$ cat src/rtl/relu_argmax_classifier.sv
// Sequential argmax over NUM_IN ReLU node outputs. The block captures one vector,
// scans one word per cycle, and pulses out_valid with the winning index and value.
module relu_argmax_classifier #(
  parameter int NUM_IN = 5,
  parameter int DW     = 16,
  parameter int IDX_W  = 3
) (
  input  logic                 clk,
  input  logic                 reset,
  input  logic [NUM_IN*DW-1:0] in_data,
  input  logic                 in_valid,
  output logic                 in_ready,
  output logic [IDX_W-1:0]     out_idx,
  output logic [DW-1:0]        out_max,
  output logic                 out_valid,
  output logic                 busy
);

  typedef enum logic [1:0] {IDLE, SCAN, DONE} state_t;

  state_t           r_state;
  state_t           w_state_next;
  logic [DW-1:0]    r_buf [NUM_IN];
  logic [IDX_W-1:0] r_ptr;
  logic [DW-1:0]    r_best_val;
  logic [IDX_W-1:0] r_best_idx;
  logic [IDX_W-1:0] r_out_idx;
  logic [DW-1:0]    r_out_max;
  logic             r_out_valid;
  logic             r_busy;

  logic             w_accept;
  logic             w_last;
  logic [DW-1:0]    w_cand;
  logic             w_take;
  logic [DW-1:0]    w_new_val;
  logic [IDX_W-1:0] w_new_idx;

  // Negative words are treated as zero, matching the upstream ReLU.
  function automatic logic [DW-1:0] sanitize(input logic [DW-1:0] word);
    return word[DW-1] ? '0 : word;
  endfunction

  assign in_ready  = (r_state == IDLE) & ~reset;
  assign w_accept  = in_valid & in_ready;
  assign w_last    = (r_ptr == IDX_W'(NUM_IN - 1));
  assign w_cand    = sanitize(r_buf[r_ptr]);
  // Strictly-greater keeps the lowest index on ties.
  assign w_take    = (w_cand > r_best_val);
  assign w_new_val = w_take ? w_cand : r_best_val;
  assign w_new_idx = w_take ? r_ptr : r_best_idx;

  assign out_idx   = r_out_idx;
  assign out_max   = r_out_max;
  assign out_valid = r_out_valid;
  assign busy      = r_busy;

  // NOTE: sequential state uses non-blocking (<=) so every register samples pre-edge values.
  always_ff @(posedge clk or posedge reset) begin
    if (reset) r_state <= IDLE;
    else       r_state <= w_state_next;
  end

  // NOTE: assign the default first so no path leaves w_state_next unassigned (avoids a latch).
  always_comb begin
    w_state_next = r_state;
    case (r_state)
      IDLE:    if (w_accept) w_state_next = SCAN;
      SCAN:    if (w_last)   w_state_next = DONE;
      DONE:    w_state_next = IDLE;
      default: w_state_next = IDLE;
    endcase
  end

  // NOTE: the capture buffer is reset too, so an aborted vector leaves nothing behind.
  always_ff @(posedge clk or posedge reset) begin
    if (reset) begin
      for (int k = 0; k < NUM_IN; k++) r_buf[k] <= '0;
      r_ptr       <= '0;
      r_best_val  <= '0;
      r_best_idx  <= '0;
      r_out_idx   <= '0;
      r_out_max   <= '0;
      r_out_valid <= 1'b0;
      r_busy      <= 1'b0;
    end else begin
      r_out_valid <= (r_state == SCAN) && w_last;
      r_busy      <= (w_state_next != IDLE);
      case (r_state)
        IDLE: begin
          if (w_accept) begin
            for (int k = 0; k < NUM_IN; k++) r_buf[k] <= in_data[k*DW +: DW];
            r_best_val <= sanitize(in_data[DW-1:0]);
            r_best_idx <= '0;
            r_ptr      <= IDX_W'(1);
          end
        end
        SCAN: begin
          r_best_val <= w_new_val;
          r_best_idx <= w_new_idx;
          r_ptr      <= r_ptr + 1'b1;
          if (w_last) begin
            r_out_idx <= w_new_idx;
            r_out_max <= w_new_val;
          end
        end
        default: ;
      endcase
    end
  end

endmodule

$ cat config.mk
export PLATFORM = ihp-sg13g2
export DESIGN_NAME = relu_argmax_classifier
export DESIGN_NICKNAME = d
export VERILOG_FILES = /design/src/rtl/relu_argmax_classifier.sv
export SDC_FILE = /design/constraint.sdc
export NUM_CORES = 1
export LEC_CHECK = 0
export BUFFER_PORTS_ARGS = -buffer_cell sg13g2_buf_2
export CELL_PAD_IN_SITES_DETAIL_PLACEMENT = 0
export CELL_PAD_IN_SITES_GLOBAL_PLACEMENT = 1
export CORE_MARGIN = 18
export CORE_UTILIZATION = 43
export DETAILED_ROUTE_END_ITERATION = 8
export HOLD_SLACK_MARGIN = 0.1
export PLACE_DENSITY = 0.76
export SYNTH_ARGS = -nofsm -noshare
export SYNTH_HDL_FRONTEND = slang
export SYNTH_SLANG_ARGS = --single-unit
$ cat constraint.sdc
create_clock -name clk -period 2.4 [get_ports clk]
set_input_delay 0.12 -clock clk [delete_from_list [all_inputs] [get_ports clk]]
set_output_delay 0.12 -clock clk [all_outputs]
set_load 0.03 [all_outputs]
$ cat ihp-sg13g2_excerpts/config.mk
# From ihp-sg13g2/config.mk (excerpt)
# The design's config.mk overrides what is set with ?=.
export DONT_USE_CELLS += \
sg13g2_lgcp_1 \
sg13g2_sighold \
sg13g2_slgcp_1 \
sg13g2_dfrbp_2
export IO_PLACER_V ?= Metal2
export IO_PLACER_H ?= Metal3
export MIN_ROUTING_LAYER    ?= Metal2
export MAX_ROUTING_LAYER    ?= Metal5
$ cat ihp-sg13g2_excerpts/tech.lef
# From ihp-sg13g2/lef/sg13g2_tech.lef (excerpt)
LAYER Metal2
  TYPE ROUTING ;
  DIRECTION VERTICAL ;
  PITCH 0.48 ;
  WIDTH 0.20 ;
END Metal2
LAYER Metal3
  TYPE ROUTING ;
  DIRECTION HORIZONTAL ;
  PITCH 0.42 ;
  WIDTH 0.20 ;
END Metal3
LAYER Metal4
  TYPE ROUTING ;
  DIRECTION VERTICAL ;
  PITCH 0.48 ;
  WIDTH 0.20 ;
END Metal4
LAYER Metal5
  TYPE ROUTING ;
  DIRECTION HORIZONTAL ;
  PITCH 0.42 ;
  WIDTH 0.20 ;
END Metal5
# From ihp-sg13g2/lef/sg13g2_stdcell.lef (excerpt)
SITE CoreSite
  CLASS CORE ;
  SIZE 0.48 BY 3.78 ;
END CoreSite
$ cat ihp-sg13g2_excerpts/setRC.tcl
# From ihp-sg13g2/setRC.tcl (excerpt)
# kohm/um and pF/um, for estimates until the routed wires are extracted.
set_layer_rc -layer Metal2 -resistance 2.53519E-03 -capacitance 1.69121E-04
set_layer_rc -layer Metal3 -resistance 1.54329E-03 -capacitance 1.82832E-04
set_layer_rc -layer Metal4 -resistance 6.31424E-04 -capacitance 1.66454E-04
set_layer_rc -layer Metal5 -resistance 6.84051E-04 -capacitance 8.57431E-05
set_wire_rc -signal -resistance 2.07259E-03 -capacitance 1.73072E-04
set_wire_rc -clock -resistance 2.48603E-03 -capacitance 1.44812E-04
$ cat ihp-sg13g2_excerpts/cells.lib
/* Parts of the Liberty data used for synthesis and timing (excerpt, values as in the source).
   Cells: for some kinds of gate, the type with the most instances after synthesis of the first run.
   It also covers part of the worst setup path after synthesis of the first run. Delay tables are
   given for some arcs of that path, cut to the rows and columns near its slews and loads. Of an
   arc's conditions, only those that set its delay on the path are kept. Everything else is left
   out. */
/* ihp-sg13g2/lib/sg13g2_stdcell_typ_1p20V_25C.lib */
library (sg13g2_stdcell_typ_1p20V_25C) {
  delay_model : table_lookup;
  capacitive_load_unit (1,pf);
  leakage_power_unit : "1pW";
  time_unit : "1ns";
  voltage_unit : "1V";
  nom_temperature : 25;
  nom_voltage : 1.2;
  operating_conditions (sg13g2_stdcell_typ_1p20V_25C) {
    process : 1;
    temperature : 25;
    voltage : 1.2;
  }
  lu_table_template (TIMING_DELAY_7x7ds1) {
    variable_1 : input_net_transition;
    variable_2 : total_output_net_capacitance;
  }
  cell (sg13g2_a221oi_1) {
    area : 14.5152;
    pin (Y) {
      direction : "output";
      function : "!((A1*A2)+(B1*B2)+C1)";
      timing () {
        related_pin : "A1";
        timing_sense : negative_unate;
        timing_type : combinational;
        when : "(A2 * B1 * !B2 * !C1)";
        cell_rise (TIMING_DELAY_7x7ds1) {
          index_1 ("0.0186, 0.0966");
          index_2 ("0.001, 0.0234, 0.039");
          values ( \
            "0.10679, 0.30735, 0.444921", \
            "0.135137, 0.3378, 0.475713" \
          );
        }
      }
    }
    pin (A1) {
      direction : "input";
      capacitance : 0.00296655;
    }
    pin (A2) {
      direction : "input";
      capacitance : 0.00300247;
    }
    pin (B1) {
      direction : "input";
      capacitance : 0.00292453;
    }
    pin (B2) {
      direction : "input";
      capacitance : 0.00302059;
    }
    pin (C1) {
      direction : "input";
      capacitance : 0.0028559;
    }
  }
  cell (sg13g2_a22oi_1) {
    area : 10.8486;
    cell_leakage_power : 138.865;
    pin (Y) {
      direction : "output";
      function : "!((A1*A2)+(B1*B2))";
    }
    pin (A1) {
      direction : "input";
      capacitance : 0.00310361;
    }
    pin (A2) {
      direction : "input";
      capacitance : 0.00309569;
    }
    pin (B1) {
      direction : "input";
      capacitance : 0.00303787;
    }
    pin (B2) {
      direction : "input";
      capacitance : 0.00301539;
    }
  }
  cell (sg13g2_buf_8) {
    area : 23.5872;
    pin (X) {
      direction : "output";
      function : "A";
      timing () {
        related_pin : "A";
        timing_sense : positive_unate;
        timing_type : combinational;
        cell_rise (TIMING_DELAY_7x7ds1) {
          index_1 ("0.0186, 0.0966");
          index_2 ("0.001, 0.1872, 0.312");
          values ( \
            "0.0558704, 0.128711, 0.172578", \
            "0.0936785, 0.167695, 0.211413" \
          );
        }
      }
    }
    pin (A) {
      direction : "input";
      capacitance : 0.00856578;
    }
  }
  cell (sg13g2_dfrbpq_1) {
    area : 48.9888;
    cell_leakage_power : 510.516;
    pin (Q) {
      direction : "output";
      function : "IQ";
      timing () {
        related_pin : "CLK";
        timing_sense : non_unate;
        timing_type : rising_edge;
        cell_rise (TIMING_DELAY_7x7ds1) {
          index_1 ("0.0186, 0.0966");
          index_2 ("0.001, 0.0234");
          values ( \
            "0.156312, 0.221556", \
            "0.193883, 0.259702" \
          );
        }
      }
    }
    pin (CLK) {
      direction : "input";
      capacitance : 0.00276968;
    }
    pin (D) {
      direction : "input";
      capacitance : 0.00141962;
    }
    pin (RESET_B) {
      direction : "input";
      capacitance : 0.00508666;
    }
    ff (IQ,IQN) {
      clear : "RESET_B'";
      clocked_on : "CLK";
      next_state : "D";
    }
  }
  cell (sg13g2_mux2_1) {
    area : 18.144;
    cell_leakage_power : 246.339;
    pin (X) {
      direction : "output";
      function : "(!S*A0)+(S*A1)";
      timing () {
        related_pin : "A1";
        timing_sense : positive_unate;
        timing_type : combinational;
        cell_fall (TIMING_DELAY_7x7ds1) {
          index_1 ("0.0186, 0.0966");
          index_2 ("0.001, 0.0234");
          values ( \
            "0.0969935, 0.171768", \
            "0.128675, 0.204437" \
          );
        }
      }
    }
    pin (A0) {
      direction : "input";
      capacitance : 0.00278055;
    }
    pin (A1) {
      direction : "input";
      capacitance : 0.00288461;
    }
    pin (S) {
      direction : "input";
      capacitance : 0.00505031;
    }
  }
  cell (sg13g2_nand2_1) {
    area : 7.2576;
    cell_leakage_power : 81.2456;
    pin (Y) {
      direction : "output";
      function : "!(A*B)";
    }
    pin (A) {
      direction : "input";
      capacitance : 0.00288593;
    }
    pin (B) {
      direction : "input";
      capacitance : 0.00297812;
    }
  }
  cell (sg13g2_nand3b_1) {
    area : 12.7008;
    pin (Y) {
      direction : "output";
      function : "!(!A_N*B*C)";
      timing () {
        related_pin : "B";
        timing_sense : negative_unate;
        timing_type : combinational;
        cell_fall (TIMING_DELAY_7x7ds1) {
          index_1 ("0.0966, 0.174");
          index_2 ("0.001, 0.0234");
          values ( \
            "0.0810279, 0.225939", \
            "0.0980159, 0.25704" \
          );
        }
      }
    }
    pin (A_N) {
      direction : "input";
      capacitance : 0.00222256;
    }
    pin (B) {
      direction : "input";
      capacitance : 0.00297309;
    }
    pin (C) {
      direction : "input";
      capacitance : 0.00298984;
    }
  }
  cell (sg13g2_nor4_2) {
    area : 21.7728;
    pin (Y) {
      direction : "output";
      function : "!(A+B+C+D)";
      timing () {
        related_pin : "A";
        timing_sense : negative_unate;
        timing_type : combinational;
        cell_rise (TIMING_DELAY_7x7ds1) {
          index_1 ("0.0186, 0.0966, 0.174");
          index_2 ("0.001, 0.0468");
          values ( \
            "0.111204, 0.386114", \
            "0.13666, 0.41212", \
            "0.153314, 0.431654" \
          );
        }
      }
    }
    pin (A) {
      direction : "input";
      capacitance : 0.00575888;
    }
    pin (B) {
      direction : "input";
      capacitance : 0.00571716;
    }
    pin (C) {
      direction : "input";
      capacitance : 0.00567206;
    }
    pin (D) {
      direction : "input";
      capacitance : 0.00553397;
    }
  }
  cell (sg13g2_o21ai_1) {
    area : 9.072;
    cell_leakage_power : 126.64;
    pin (Y) {
      direction : "output";
      function : "!((A1+A2)*B1)";
    }
    pin (A1) {
      direction : "input";
      capacitance : 0.00337155;
    }
    pin (A2) {
      direction : "input";
      capacitance : 0.0033406;
    }
    pin (B1) {
      direction : "input";
      capacitance : 0.00320963;
    }
  }
  cell (sg13g2_xnor2_1) {
    area : 14.5152;
    pin (Y) {
      direction : "output";
      function : "!(A^B)";
      timing () {
        related_pin : "B";
        timing_sense : positive_unate;
        timing_type : combinational;
        when : "A";
        cell_fall (TIMING_DELAY_7x7ds1) {
          index_1 ("0.0186, 0.0966, 0.174");
          index_2 ("0.001, 0.0234, 0.039");
          values ( \
            "0.0719399, 0.16319, 0.226812", \
            "0.103958, 0.197621, 0.261463", \
            "0.124748, 0.219568, 0.283388" \
          );
        }
      }
    }
    pin (A) {
      direction : "input";
      capacitance : 0.00562179;
    }
    pin (B) {
      direction : "input";
      capacitance : 0.00508831;
    }
  }
}
# Word level (Yosys, flattened, before mapping)

Cells that the tools add are included.

Register bits after elaboration: 125
Input port bits: 83
Output and inout port bits: 22

Add/subtract/negate cells: 1
$lt $le $gt $ge: 2
Equal/unequal tests: 3
Mux-type cells: 16
Bitwise gates (word level): 4
Reductions and logical operators: 7

Operators by type and width:

| cell                                                                  | count |
|---|---|
| 16-bit two-way mux                                                    | 4 |
| 16-bit binary-select mux with 3-bit select                            | 1 |
| 16-bit case mux with 2 select lines                                   | 1 |
| 15-bit two-way mux                                                    | 2 |
| 15-bit by 16-bit greater-than comparator with 1-bit output            | 1 |
| 3-bit case mux with 2 select lines                                    | 2 |
| 3-bit two-way mux                                                     | 3 |
| 2-bit AND reduction                                                   | 3 |
| 4-bit >= comparator, second input constant                            | 1 |
| 2-bit two-way mux                                                     | 2 |
| 3-bit inverter with 4-bit output                                      | 1 |
| 2-bit case mux with 2 select lines                                    | 1 |
| 2-bit nonzero test                                                    | 2 |
| 3-bit by 1-bit adder with 3-bit output, second input constant         | 1 |
| 3-bit equality test, second input constant                            | 1 |
| 1-bit AND                                                             | 2 |
| 2-bit by 1-bit equality test with 1-bit output, second input constant | 1 |
| 2-bit zero test                                                       | 1 |
| 2-bit inequality test, second input constant                          | 1 |
| 1-bit logical AND                                                     | 1 |
| 1-bit inverter                                                        | 1 |

# Depth between registers and ports, before layout

Gate-level depths: netlist of the first run.

Depth in word-level cells: 8
Gate-level depth with buffers: 16

# Worst setup path before layout of the first run

Ideal clock, no wire load.

Path type: register -> register
Start point: register r_ptr[1]
End point: register r_out_max[12] (netlist: out_max[12])
Arrival time: 1.835 ns
Data required time: 2.278 ns
Setup slack: 0.443 ns
Stages on the path, launching flop included: 14
Clock period less this slack: 1.957 ns
Cell sequence: dfrbpq_1 > buf_8 > buf_8 > mux2_1 > a221oi_1 > a21oi_2 > xnor2_1 > nor4_2 > nand3b_1 > a221oi_1 > buf_4 > buf_8 > mux2_1 > mux2_1

Word-level cells in the longest chain between the ends: 7
Elaborated cells on any way between the ends: 9

Ends and longest elaborated chain:

| item                                                       | line | source |
|---|---|---|
| from (decl)                                                | 24   | `logic [IDX_W-1:0] r_ptr;` |
| from (signal assigned)                                     | 101  | `r_ptr <= r_ptr + 1'b1;` |
| 3-bit inverter with 4-bit output (implied by the code)     | 47   | `assign w_cand = sanitize(r_buf[r_ptr]);` |
| 16-bit binary-select mux with 3-bit select                 | 47   |  |
| 16-bit two-way mux (implied by the code) (2 in a row)      | 47   |  |
| 15-bit two-way mux                                         | 41   | `return word[DW-1] ? '0 : word;` |
| 15-bit by 16-bit greater-than comparator with 1-bit output | 49   | `assign w_take = (w_cand > r_best_val);` |
| 16-bit two-way mux                                         | 50   | `assign w_new_val = w_take ? w_cand : r_best_val;` |
| to (signal assigned)                                       | 104  | `r_out_max <= w_new_val;` |
| to (decl)                                                  | 28   | `logic [DW-1:0] r_out_max;` |

Several ways; a longest one is shown, not always the timed one. The select of a mux whose other input is x is not followed.
A chain may end at the register's enable or synchronous reset.

# Worst setup path after layout of the first run

Start point: register r_ptr[2]
End point: register r_best_val[4]

Word-level cells in the longest chain between the ends: 8

Ends and longest elaborated chain:

| item                                                       | line | source |
|---|---|---|
| 3-bit inverter with 4-bit output (implied by the code) *   | 47   |  |
| 16-bit binary-select mux with 3-bit select *               | 47   |  |
| 16-bit two-way mux (implied by the code) * (2 in a row)    | 47   |  |
| 15-bit two-way mux *                                       | 41   |  |
| 15-bit by 16-bit greater-than comparator with 1-bit output | 49   |  |
| 16-bit two-way mux *                                       | 50   |  |
| 16-bit case mux with 2 select lines *                      | 89   | `case (r_state)` |
| to (signal assigned)                                       | 93   | `r_best_val <= sanitize(in_data[DW-1:0]);` |
| to (signal assigned)                                       | 99   | `r_best_val <= w_new_val;` |
| to (decl)                                                  | 25   | `logic [DW-1:0] r_best_val;` |

Every way passes the cells marked *; elsewhere a longest branch is shown, timed or not. The select of a mux whose other input is x is not followed.

# The excerpt's cells in the synthesized netlist of the first run

Instances and area:

| cell                          | count | total area (µm²) |
|---|---|---|
| mux2_1                        | 138   | 2503.9 |
| dfrbpq_1                      | 124   | 6074.6 |
| nand2_1                       | 34    | 246.8 |
| a22oi_1                       | 25    | 271.2 |
| o21ai_1                       | 23    | 208.7 |
| a221oi_1                      | 15    | 217.7 |
| buf_8                         | 11    | 259.5 |
| xnor2_1                       | 11    | 159.7 |
| nand3b_1                      | 3     | 38.1 |
| nor4_2                        | 1     | 21.8 |
| types not in the excerpt (30) | 190   | 1868.8 |
| total                         | 575   | 11870.7 |

# Slew, load and delay along the worst setup path after synthesis of the first run

Ideal clock, no wire load.

Path type: register -> register
Clock arrival at the launching flip-flop: 0.0000 ns

Arc by arc:

| cell     | arc      | edge in and out | slew at the input (ns) | fanout | output load (pF) | arc delay (ns) |
|---|---|---|---|---|---|---|
| dfrbpq_1 | CLK -> Q | rise -> rise    | 0.0000                 | 3      | 0.0177           | 0.1958 |
| buf_8    | A -> X   | rise -> rise    | 0.0811                 | 10     | 0.0446           | 0.1035 |
| buf_8    | A -> X   | rise -> rise    | 0.0380                 | 10     | 0.0468           | 0.0832 |
| mux2_1   | S -> X   | rise -> fall    | 0.0373                 | 1      | 0.0030           | 0.1524 |
| a221oi_1 | A2 -> Y  | fall -> rise    | 0.0353                 | 1      | 0.0058           | 0.1676 |
| a21oi_2  | A1 -> Y  | rise -> fall    | 0.1415                 | 5      | 0.0160           | 0.1139 |
| xnor2_1  | B -> Y   | fall -> fall    | 0.0839                 | 1      | 0.0058           | 0.1188 |
| nor4_2   | A -> Y   | fall -> rise    | 0.0573                 | 2      | 0.0054           | 0.1501 |
| nand3b_1 | B -> Y   | rise -> fall    | 0.1120                 | 1      | 0.0030           | 0.0975 |
| a221oi_1 | A1 -> Y  | fall -> rise    | 0.0623                 | 1      | 0.0039           | 0.1484 |
| buf_4    | A -> X   | rise -> rise    | 0.1185                 | 3      | 0.0348           | 0.1492 |
| buf_8    | A -> X   | rise -> rise    | 0.0546                 | 10     | 0.0546           | 0.0944 |
| mux2_1   | S -> X   | rise -> fall    | 0.0416                 | 1      | 0.0028           | 0.1539 |
| mux2_1   | A1 -> X  | fall -> fall    | 0.0382                 | 1      | 0.0014           | 0.1064 |

Arrival time: 1.8351 ns
Data required time: 2.2776 ns
Setup slack: 0.4425 ns

==> results of run 1 <==
==> area by class of cell <==
type / instances / share of cell area [%]
Clock buffer: 49 / 9.465
Clock inverter: 4 / 0.1370
Inverter: 17 / 0.6051
Multi-Input combinational cell: 393 / 32.22
Timing Repair Buffer: 281 / 19.32
Sequential cell: 124 / 38.26
==> cells by family after synthesis <==
logic type             Yosys count  share of synthesized area (%)
buffers and inverters           58                          5.808
flip-flops                     124                          51.17
AO/OA/AOI/OAI                   82                          7.619
AND/OR/NAND/NOR                159                          12.40
multiplexers                   139                          21.41
XOR/XNOR                        13                          1.590
==> per-layer routing <==
layer,up-vias,share of wire (%)
Metal5,-,0
Metal4,0,1.5
Metal3,65,48
Metal2,2343,51
Metal1,2744,-
==> what timing repair did <==
item | CTS | global route
resized for setup | 0 | 20
hold buffers | 82 | 0
endpoints found under the hold margin | 97 | 0
setup buffers | 0 | 8
setup endpoints to repair | 0 | 36
==> layout by cell type (no fill, tap or decap), drive strengths merged, types with 11 or more instances in the layout <==
cell,n
nand3,15
mux2,138
xnor2,11
nand2b,23
buf,248
nor2,17
dfrbpq,124
a221oi,15
a22oi,25
nand2,36
and2,19
o21ai,23
inv,21
dlygate4sd3,82
nor2b,17
a21oi,11
==> power groups by stage <==
stage / combinational (mW) / sequential [mW] / clock [mW]
after global placement: 4.24 / 4.57 / 0
after global routing: 4.96 / 4.65 / 2.87
after floorplan: 3.81 / 4.53 / 0
after CTS: 4.42 / 4.57 / 2.76
after detailed placement: 4.31 / 4.58 / 0
final: 4.57 / 4.56 / 2.74
==> through the flow <==
| step | total power, mW | instances | util (%) |
|---|---|---|---|
| after floorplan | 8.339 | 575 | - |
| after global placement | 8.813 | 725 | 47.91 |
| after detailed placement | 8.897 | 725 | 47.91 |
| after CTS | 11.75 | 860 | 58.56 |
| after global routing | 12.48 | 868 | 59.04 |
| final | 11.87 | 868 | 59.04 |
==> state kept, by name, indices dropped and copies added (netlist names) <==
register	flops
out_idx	3
r_state	1
out_valid	1
r_buf	80
r_ptr	3
r_best_idx	3
out_max	16
r_best_val	16
busy	1
==> how the worst max path moves through the flow <==
| stage | start | end | slack (ns) | cells past startpoint |
|---|---|---|---|---|
| floorplan | r_ptr[1] | out_max[12] | 0.44 | 13 |
| global placement | r_ptr[2] | r_best_val[6] | 0.09 | 15 |
| detailed placement | r_ptr[2] | r_best_val[6] | 0.06 | 15 |
| CTS | r_ptr[2] | r_best_val[6] | 0.04 | 15 |
| global route | r_ptr[2] | r_best_val[4] | 0.002 | 15 |
| finish | r_ptr[2] | r_best_val[4] | 0.14 | 15 |
==> tightest hold or removal path, cell delays in order, from the launching register on <==
cell,delay [ns]
dfrbpq_1,0.17
nand2_1,0.04
o21ai_1,0.04
==> out/metrics.csv, run 1 <==
metric;value;unit
initial core utilization;44.11;%
Setup TNS;0;ns
CP Launch Type;flip-flop;
global-route wire length before repair;38.35;mm
worst min-delay path endpoint;out_max[13];
Metal2 Wirelength;12.63;mm
register area share after synthesis;51.17;%
Seq. cell area;6080;sq um
violated checks;max-fanout violations;
Hold Path Origin;out_max[13];
core area;26920;sq um
Final period util;94.15;%
Worst EP arrival;2.51;ns
GRT overflow;0;
Yosys reg bits;124;
DR vias/cell;5.935;
area leader, netlist;dfrbpq_1;
Seq pwr share;38.4;%
DR vias;5152;
commonest cells in the netlist;138 x mux2_1, 124 x dfrbpq_1, 34 x nand2_1, 25 x a22oi_1, 23 x o21ai_1;
Avg Inst Size Synth;20.65;sq um
Avg WL per Cell;28.62;um
skew final;0.01184;ns
Hold Violations, Final;0;
antenna violations before repair;0;
Clock transition at path regs;0.02;ns
Main synth FF type;dfrbpq_1;
Antenna Violating Nets Remaining;0;
Placed Area;12900;sq um
Worst-Skew Late Latency;0.37;ns
R2R Setup Slk;0.14;ns
highest clock rate;0.4426;GHz
min Tclk post-route;2.260;ns
Final Max Tran Viols;0;
internal power;8.534;mW
Most Crowded Layer GR;Metal2;
r2r worst-path depth;15;
share of the synthesized area in the top cell type;51.17;%
Max Root-Sink Buffers;3;
Buf/Inv on CP;5;
Setup WS pre-CTS;0.05848;ns
Peak VDD IR;16.46;mV
reg-to-reg critical path startpoint;r_ptr[2];
WP data required;2.65;ns
DRC;0;
most common cell in the synthesized netlist;mux2_1;
CTS H-tree depth;5;
Metal3 Routed Length;11.85;mm
crit path max fanout;8;
Die H;202.2;um
outcome;finished with violations;
pins over their fanout limit;1;
DRT Wirelength;24.85;mm
Worst-Margin Slew;0.3134;ns
synthesized area;11870;sq um
GR Util Metal3;14.11;%
slowest CP cell;dfrbpq_2;
Critical Path, Cell by Cell;buf_1, nor2b_1, nand3_1, nand3_1, buf_2, nand2b_1, o21ai_1, a221oi_1, nand3b_1, a221oi_1, buf_2, buf_4, buf_1, a21oi_1, nand2b_1;
Total Routing Usage GR;8.158;%
worst setup path class;reg2reg;
pin count of the biggest net entering global routing;17;
multi-input logic area;5120;sq um
grt Metal4 use;0.1082;%
top post-synthesis cells by area;dfrbpq_1 51%, mux2_1 21%, a22oi_1 2.3%;
Syn Nets;658;
leakage dissipation;839.8;nW
Metal4 wire len;372;um
post-DP HPWL;19.02;mm
die width;202.2;um
P&R area growth vs syn;33.87;%
fill count;1319;
ratio of cells with drive above 1 in the final layout;21.89;%
DR pass1 iterations;4;
Setup crit end kind;flip-flop;
switch share;28.08;%
Crit path max-delay family;simple AND/OR/NAND/NOR gates;
cell area after layout;15890;sq um
setup violators final;0;
cell count after synthesis;575;
vias in the first global route;5640;
Hold Path Stages;2;
Distinct cells, synth;40;
clock power share;23.1;%
pwr dens;746.8;nW/um^2
nets@finish;949;
clock root buffer;buf_8;
Slew HR;87.50;%
CTS tree;done;
final setup margin;0.1405;ns
RSZ-0062 raised after global routing;false;
Hold Slack;0.2787;ns
combinational power share;38.5;%
Max-cap violations;0;
CTS sink cnt;124;
GPL Wtd Cong;0.5511;
slowest stage delay, CP;0.22;ns
Hold Path Class;reg2reg;
well tap count;0;
Antenna diodes;0;
Placement Rows;43;
IO Pins;105;
Num CTS Buffers;49;
die area;40870;sq um
DRT iter0 DRCs;280;
sw power;3.333;mW
grt Metal2 use;18.92;%
IO Port Bufs;104;
warnings from Yosys;1;
reg2reg end;r_best_val[4];
(Power assumes the default switching activity.)
==> run 2: changes to the inputs <==
--- a/config.mk
+++ b/config.mk
@@ -9,10 +9,10 @@
 export CELL_PAD_IN_SITES_DETAIL_PLACEMENT = 0
 export CELL_PAD_IN_SITES_GLOBAL_PLACEMENT = 1
 export CORE_MARGIN = 18
-export CORE_UTILIZATION = 43
+export CORE_UTILIZATION = 47
 export DETAILED_ROUTE_END_ITERATION = 8
 export HOLD_SLACK_MARGIN = 0.1
-export PLACE_DENSITY = 0.76
+export PLACE_DENSITY = 0.79
 export SYNTH_ARGS = -nofsm -noshare
 export SYNTH_HDL_FRONTEND = slang
 export SYNTH_SLANG_ARGS = --single-unit
==> constraint.sdc (replaced) <==
create_clock -name clk -period 2.6 [get_ports clk]
set_input_delay 0.13 -clock clk [delete_from_list [all_inputs] [get_ports clk]]
set_output_delay 0.13 -clock clk [all_outputs]
set_load 0.03 [all_outputs]
==> out/metrics.csv, run 2 (same netlist as run 1, synthesis figures left out) <==
metric;value;unit;change
outcome;finished with violations;;
violated checks;max-fanout violations;;
DRT iter0 DRCs;348;;+24%
Antenna diodes;0;;unchanged
RSZ-0062 raised after global routing;false;;
Worst EP arrival;2.68;ns;+0.17 ns
cell area after layout;15700;sq um;-1.2%
CTS H-tree depth;5;;unchanged
Seq. cell area;6076;sq um;about the same
Setup TNS;0;ns;unchanged
Total Routing Usage GR;8.973;%;+0.81 points
CTS sink cnt;124;;unchanged
die area;38000;sq um;-7.0%
Placed Area;12810;sq um;-0.69%
Hold Slack;0.2827;ns;+0.004005 ns
clock root buffer;buf_8;;
Worst-Skew Late Latency;0.37;ns;about the same
Peak VDD IR;17.28;mV;+5.0%
min Tclk post-route;2.439;ns;+0.1799 ns
GRT overflow;0;;unchanged
Setup WS pre-CTS;0.1771;ns;+0.1187 ns
Final Max Tran Viols;0;;unchanged
multi-input logic area;5111;sq um;-0.18%
ratio of cells with drive above 1 in the final layout;20.77;%;-1.1 points
DRT Wirelength;25.58;mm;+2.9%
pin count of the biggest net entering global routing;17;;unchanged
skew final;0.008782;ns;-0.003056 ns
Final period util;93.82;%;-0.32 points
Worst-Margin Slew;0.3336;ns;+0.02020 ns
pwr dens;694.8;nW/um^2;-7.0%
CP Launch Type;flip-flop;;
Hold Path Origin;out_max[13];;
Hold Violations, Final;0;;unchanged
Max Root-Sink Buffers;3;;unchanged
most frequent cells in the layout;138 x mux2_1, 123 x dfrbpq_1, 112 x buf_2, 82 x dlygate4sd3_1, 69 x buf_1;;
leakage dissipation;706.9;nW;-16%
DRC;0;;unchanged
DR vias/cell;6.144;;+3.5%
CTS tree;done;;
DR pass1 iterations;5;;+1
Antenna Violating Nets Remaining;0;;unchanged
reg-to-reg critical path startpoint;r_ptr[1];;
final setup margin;0.1606;ns;+0.02007 ns
most common cell after layout, fill and taps aside;mux2_1;;
fill count;1111;;-16%
core area;24550;sq um;-8.8%
setup violators final;0;;unchanged
crit path max fanout;8;;unchanged
highest clock rate;0.4099;GHz;-7.4%
well tap count;0;;unchanged
Metal2 Wirelength;13.09;mm;+3.7%
IO Port Bufs;104;;unchanged
Avg WL per Cell;30.02;um;+4.9%
Metal4 wire len;544;um;+46%
Worst Setup SP;r_ptr[1];;
Metal3 Routed Length;11.91;mm;+0.57%
WP data required;2.84;ns;+0.19 ns
post-DP HPWL;18.89;mm;-0.68%
initial core utilization;48.36;%;+4.3 points
Hold Path Class;reg2reg;;
Top reg by flops;r_buf;;
max FFs per register;80;;unchanged
DR vias;5235;;+1.6%
IO Pins;105;;unchanged
vias in the first global route;5597;;-0.76%
Placement Rows;41;;-4.7%
global-route wire length before repair;39.12;mm;+2.0%
Slew HR;86.69;%;-0.81 points
Die H;194.9;um;-3.6%
GPL Wtd Cong;0.5399;;-2.0%
pins over their fanout limit;1;;unchanged
P&R area growth vs syn;32.26;%;
Max-cap violations;0;;unchanged
Clock transition at path regs;0.02;ns;about the same
nets@finish;933;;-1.7%
antenna violations before repair;0;;unchanged
die width;194.9;um;-3.6%
Num CTS Buffers;49;;unchanged
worst setup path class;reg2reg;;
Setup crit end kind;flip-flop;;
==> run 2: changes by cell type in the layout (fill, tap and decap cells not counted), moves of 2 or more <==
cell / previous run / this run
buf_1: 77 / 69
buf_2: 115 / 112
buf_4: 4 / 1
buf_8: 36 / 34
dfrbpq_1: 121 / 123
dfrbpq_2: 3 / 1
nor2b_1: 14 / 16
nor2b_2: 3 / 1
==> run 2: timing repair <==
action | in CTS | in global routing
setup endpoints to repair | 0 | 18
gates resized for setup | 0 | 3
hold buffers | 82 | 0
hold endpoints to repair | 97 | 0
setup buffers | 0 | 3
==> run 2: per-stage QoR <==
step                      util, %  total power, mW  instances
after CTS                   63.84            10.87        849
after floorplan                 -            7.710        575
after global placement      52.17            8.134        714
after detailed placement    52.17            8.219        714
final                       63.96            10.91        852
after global routing        63.96            11.44        852
==> run 2: report_power, final <==
group          total [mW]  switching, mW  internal, mW
logic                4.15           2.02          2.13
registers            4.21          0.383          3.83
clock network        2.54          0.718          1.82
total                10.9           3.12          7.79
==> run 2: per-layer routing <==
layer | global-route usage, % | up-vias | share of wire, %
Metal1 | - | 2717 | -
Metal5 | 0 | - | 0.11
Metal2 | 21.63 | 2397 | 51
Metal4 | 0 | 5 | 2.1
Metal3 | 14.98 | 116 | 47
==> run 2: worst max-delay path, stage by stage, from the launching register on <==
cell      delay (ns)
dfrbpq_1        0.24
buf_2           0.17
buf_1           0.22
mux2_1          0.17
nand2_1         0.07
and2_1          0.12
or3_1           0.15
and3_1          0.09
a221oi_1        0.17
nand3b_1        0.12
a221oi_1        0.16
buf_4           0.16
buf_1           0.16
nand2_2         0.13
mux2_1          0.17
==> run 2: worst paths after layout <==
path,to,slack [ns],depth (start not counted)
min in group asynchronous,r_best_idx[0],0.44,3
max reg2reg,r_best_idx[0],0.16,14
max,r_best_idx[0],0.16,14
min,out_max[13],0.28,2
min reg2reg,out_max[13],0.28,2
max in group asynchronous,r_buf[7],1.26,7
==> run 2: layout make-up <==
cell class / instances / area share (%)
multi-input combinational: 393 / 32.55
inverter: 17 / 0.6009
sequential: 124 / 38.70
timing repair buffer: 265 / 18.43
clock buffer: 49 / 9.579
clock inverter: 4 / 0.1387
==> run 3: changes to the inputs <==
--- a/config.mk
+++ b/config.mk
@@ -9,10 +9,10 @@
 export CELL_PAD_IN_SITES_DETAIL_PLACEMENT = 0
 export CELL_PAD_IN_SITES_GLOBAL_PLACEMENT = 1
 export CORE_MARGIN = 18
-export CORE_UTILIZATION = 47
+export CORE_UTILIZATION = 43
 export DETAILED_ROUTE_END_ITERATION = 8
 export HOLD_SLACK_MARGIN = 0.1
-export PLACE_DENSITY = 0.79
+export PLACE_DENSITY_LB_ADDON = 0.15
 export SYNTH_ARGS = -nofsm -noshare
 export SYNTH_HDL_FRONTEND = slang
 export SYNTH_SLANG_ARGS = --single-unit
==> constraint.sdc (replaced) <==
create_clock -name clk -period 2.2 [get_ports clk]
set_input_delay 0.11 -clock clk [delete_from_list [all_inputs] [get_ports clk]]
set_output_delay 0.11 -clock clk [all_outputs]
set_load 0.03 [all_outputs]
==> out/metrics.csv, run 3 (same netlist as run 1, synthesis figures left out) <==
metric;value;unit;change
Antenna Violating Nets Remaining;0;;unchanged
outcome;finished with violations;;
post-DP HPWL;19.69;mm;+4.2%
initial core utilization;44.11;%;-4.3 points
Slew HR;84.52;%;-2.2 points
RSZ-0062 raised after global routing;true;;
crit path max fanout;8;;unchanged
worst setup path class;reg2reg;;
ratio of cells with drive above 1 in the final layout;23.11;%;+2.3 points
DRT iter0 DRCs;202;;-42%
Final period util;97.99;%;+4.2 points
Setup TNS;0;ns;unchanged
clock root buffer;buf_8;;
CTS H-tree depth;5;;unchanged
most frequent cells in the layout;138 x mux2_1, 121 x dfrbpq_1, 121 x buf_2, 86 x buf_1, 82 x dlygate4sd3_1;;
Total Routing Usage GR;8.484;%;-0.49 points
Top reg by flops;r_buf;;
Placed Area;13090;sq um;+2.2%
GPL Wtd Cong;0.5226;;-3.2%
well tap count;0;;unchanged
Avg WL per Cell;28.86;um;-3.9%
Hold Path Class;reg2reg;;
CTS sink cnt;124;;unchanged
DRC;0;;unchanged
Clock transition at path regs;0.02;ns;about the same
leakage dissipation;819.5;nW;+16%
Peak VDD IR;23.73;mV;+37%
Hold Violations, Final;0;;unchanged
DR vias;5176;;-1.1%
Setup WS pre-CTS;-0.03817;ns;-0.2153 ns
Max Root-Sink Buffers;3;;unchanged
pins over their fanout limit;1;;unchanged
setup violators final;0;;unchanged
Final Max Tran Viols;0;;unchanged
antenna violations before repair;0;;unchanged
Max-cap violations;0;;unchanged
GRT overflow;0;;unchanged
highest clock rate;0.4639;GHz;+13%
Setup crit end kind;flip-flop;;
Placement Rows;43;;+4.9%
Placed Cells;741;;+3.8%
cell area after layout;16150;sq um;+2.8%
most common cell after layout, fill and taps aside;mux2_1;;
DR vias/cell;5.835;;-5.0%
min Tclk post-route;2.156;ns;-0.2836 ns
Antenna diodes;0;;unchanged
P&R area growth vs syn;36.01;%;
Num CTS Buffers;49;;unchanged
skew final;0.006912;ns;-0.001870 ns
nets@finish;968;;+3.8%
global-route wire length before repair;39.47;mm;+0.88%
violated checks;max-fanout violations;;
IO Port Bufs;104;;unchanged
CP Launch Type;flip-flop;;
vias in the first global route;5775;;+3.2%
Worst-Skew Late Latency;0.37;ns;about the same
die area;40870;sq um;+7.6%
Worst-Margin Slew;0.3881;ns;+0.05453 ns
final setup margin;0.04420;ns;-0.1164 ns
die width;202.2;um;+3.7%
DR pass1 iterations;4;;-1
DRT Wirelength;25.60;mm;about the same
CTS tree;done;;
pwr dens;845.1;nW/um^2;+22%
max FFs per register;80;;unchanged
fill count;1357;;+22%
multi-input logic area;5142;sq um;+0.60%
Die H;202.2;um;+3.7%
core area;26920;sq um;+9.6%
Layout Cells excl Fill;887;;+4.1%
pin count of the biggest net entering global routing;17;;unchanged
IO Pins;105;;unchanged
Seq. cell area;6080;sq um;about the same
WP data required;2.45;ns;-0.39 ns
Worst EP arrival;2.40;ns;-0.28 ns
run 3: cell count changes in the layout (fill, tap and decap cells not counted), sizes merged:
| cell | change |
|---|---|
| buf | +35 |
run 3: power by group:
group          total [mW]  switching [mW]  internal [mW]
Sequential           4.98           0.455           4.53
Clock                2.99           0.829           2.16
Combinational        5.67            2.51           3.16
Total                13.6            3.80           9.85
run 3: repair_timing:
action                     4_1_cts  5_1_grt
gates cloned                     0        0
resized for setup                2       27
setup buffers                    3        8
hold buffers                    82        0
hold endpoints to repair        99        0
setup endpoints to repair       25       34
pin swaps                        3       13
run 3: metal layers:
metal | GRT usage [%] | up-vias | wire, um
Metal1 | - | 2788 | -
Metal2 | 20.29 | 2327 | 13260
Metal3 | 14.24 | 61 | 11960
Metal4 | 0.07574 | 0 | 381
Metal5 | 0 | - | 0
run 3: path summary, 6_finish.rpt:
path	slack [ns]	endpoint	start	cells past startpoint
setup / recovery	0.04	out_max[12]	r_ptr[1]	13
hold / removal	0.28	out_max[5]	out_max[5]	2
setup reg to reg	0.04	out_max[12]	r_ptr[1]	13
hold reg to reg	0.28	out_max[5]	out_max[5]	2
max in group asynchronous	1.03	r_buf[52]	reset	6
min in group asynchronous	0.41	out_idx[0]	reset	3
run 3: cell type report:
cell class | count | area share [%]
clock buffer | 49 | 9.316
clock inverter | 4 | 0.1348
sequential | 124 | 37.66
timing repair buffer | 300 | 20.45
multi-input combinational | 393 | 31.85
inverter | 17 | 0.5956
run 3: critical path: stages, from the launching register on:
cell and delay [ns]:
dfrbpq_2 0.22, mux2_1 0.18, a22oi_1 0.18, nand2_2 0.16, buf_4 0.14, nor4_1 0.14, or4_1 0.15, a221oi_1 0.04
nand3b_1 0.12, a221oi_1 0.16, buf_4 0.17, buf_8 0.10, mux2_1 0.16, mux2_1 0.11
run 3: per-stage QoR:
stage | utilization [%] | power (mW) | hold slack (ns)
2_1_floorplan | - | 9.097 | 0.2333
6_report | 59.99 | 13.64 | 0.2791
3_5_place_dp | 48.63 | 10.13 | 0.2748
5_1_grt | 59.99 | 14.37 | 0.2544
4_1_cts | 59.37 | 13.28 | 0.2721
3_3_place_gp | 48.63 | 10.05 | 0.2750
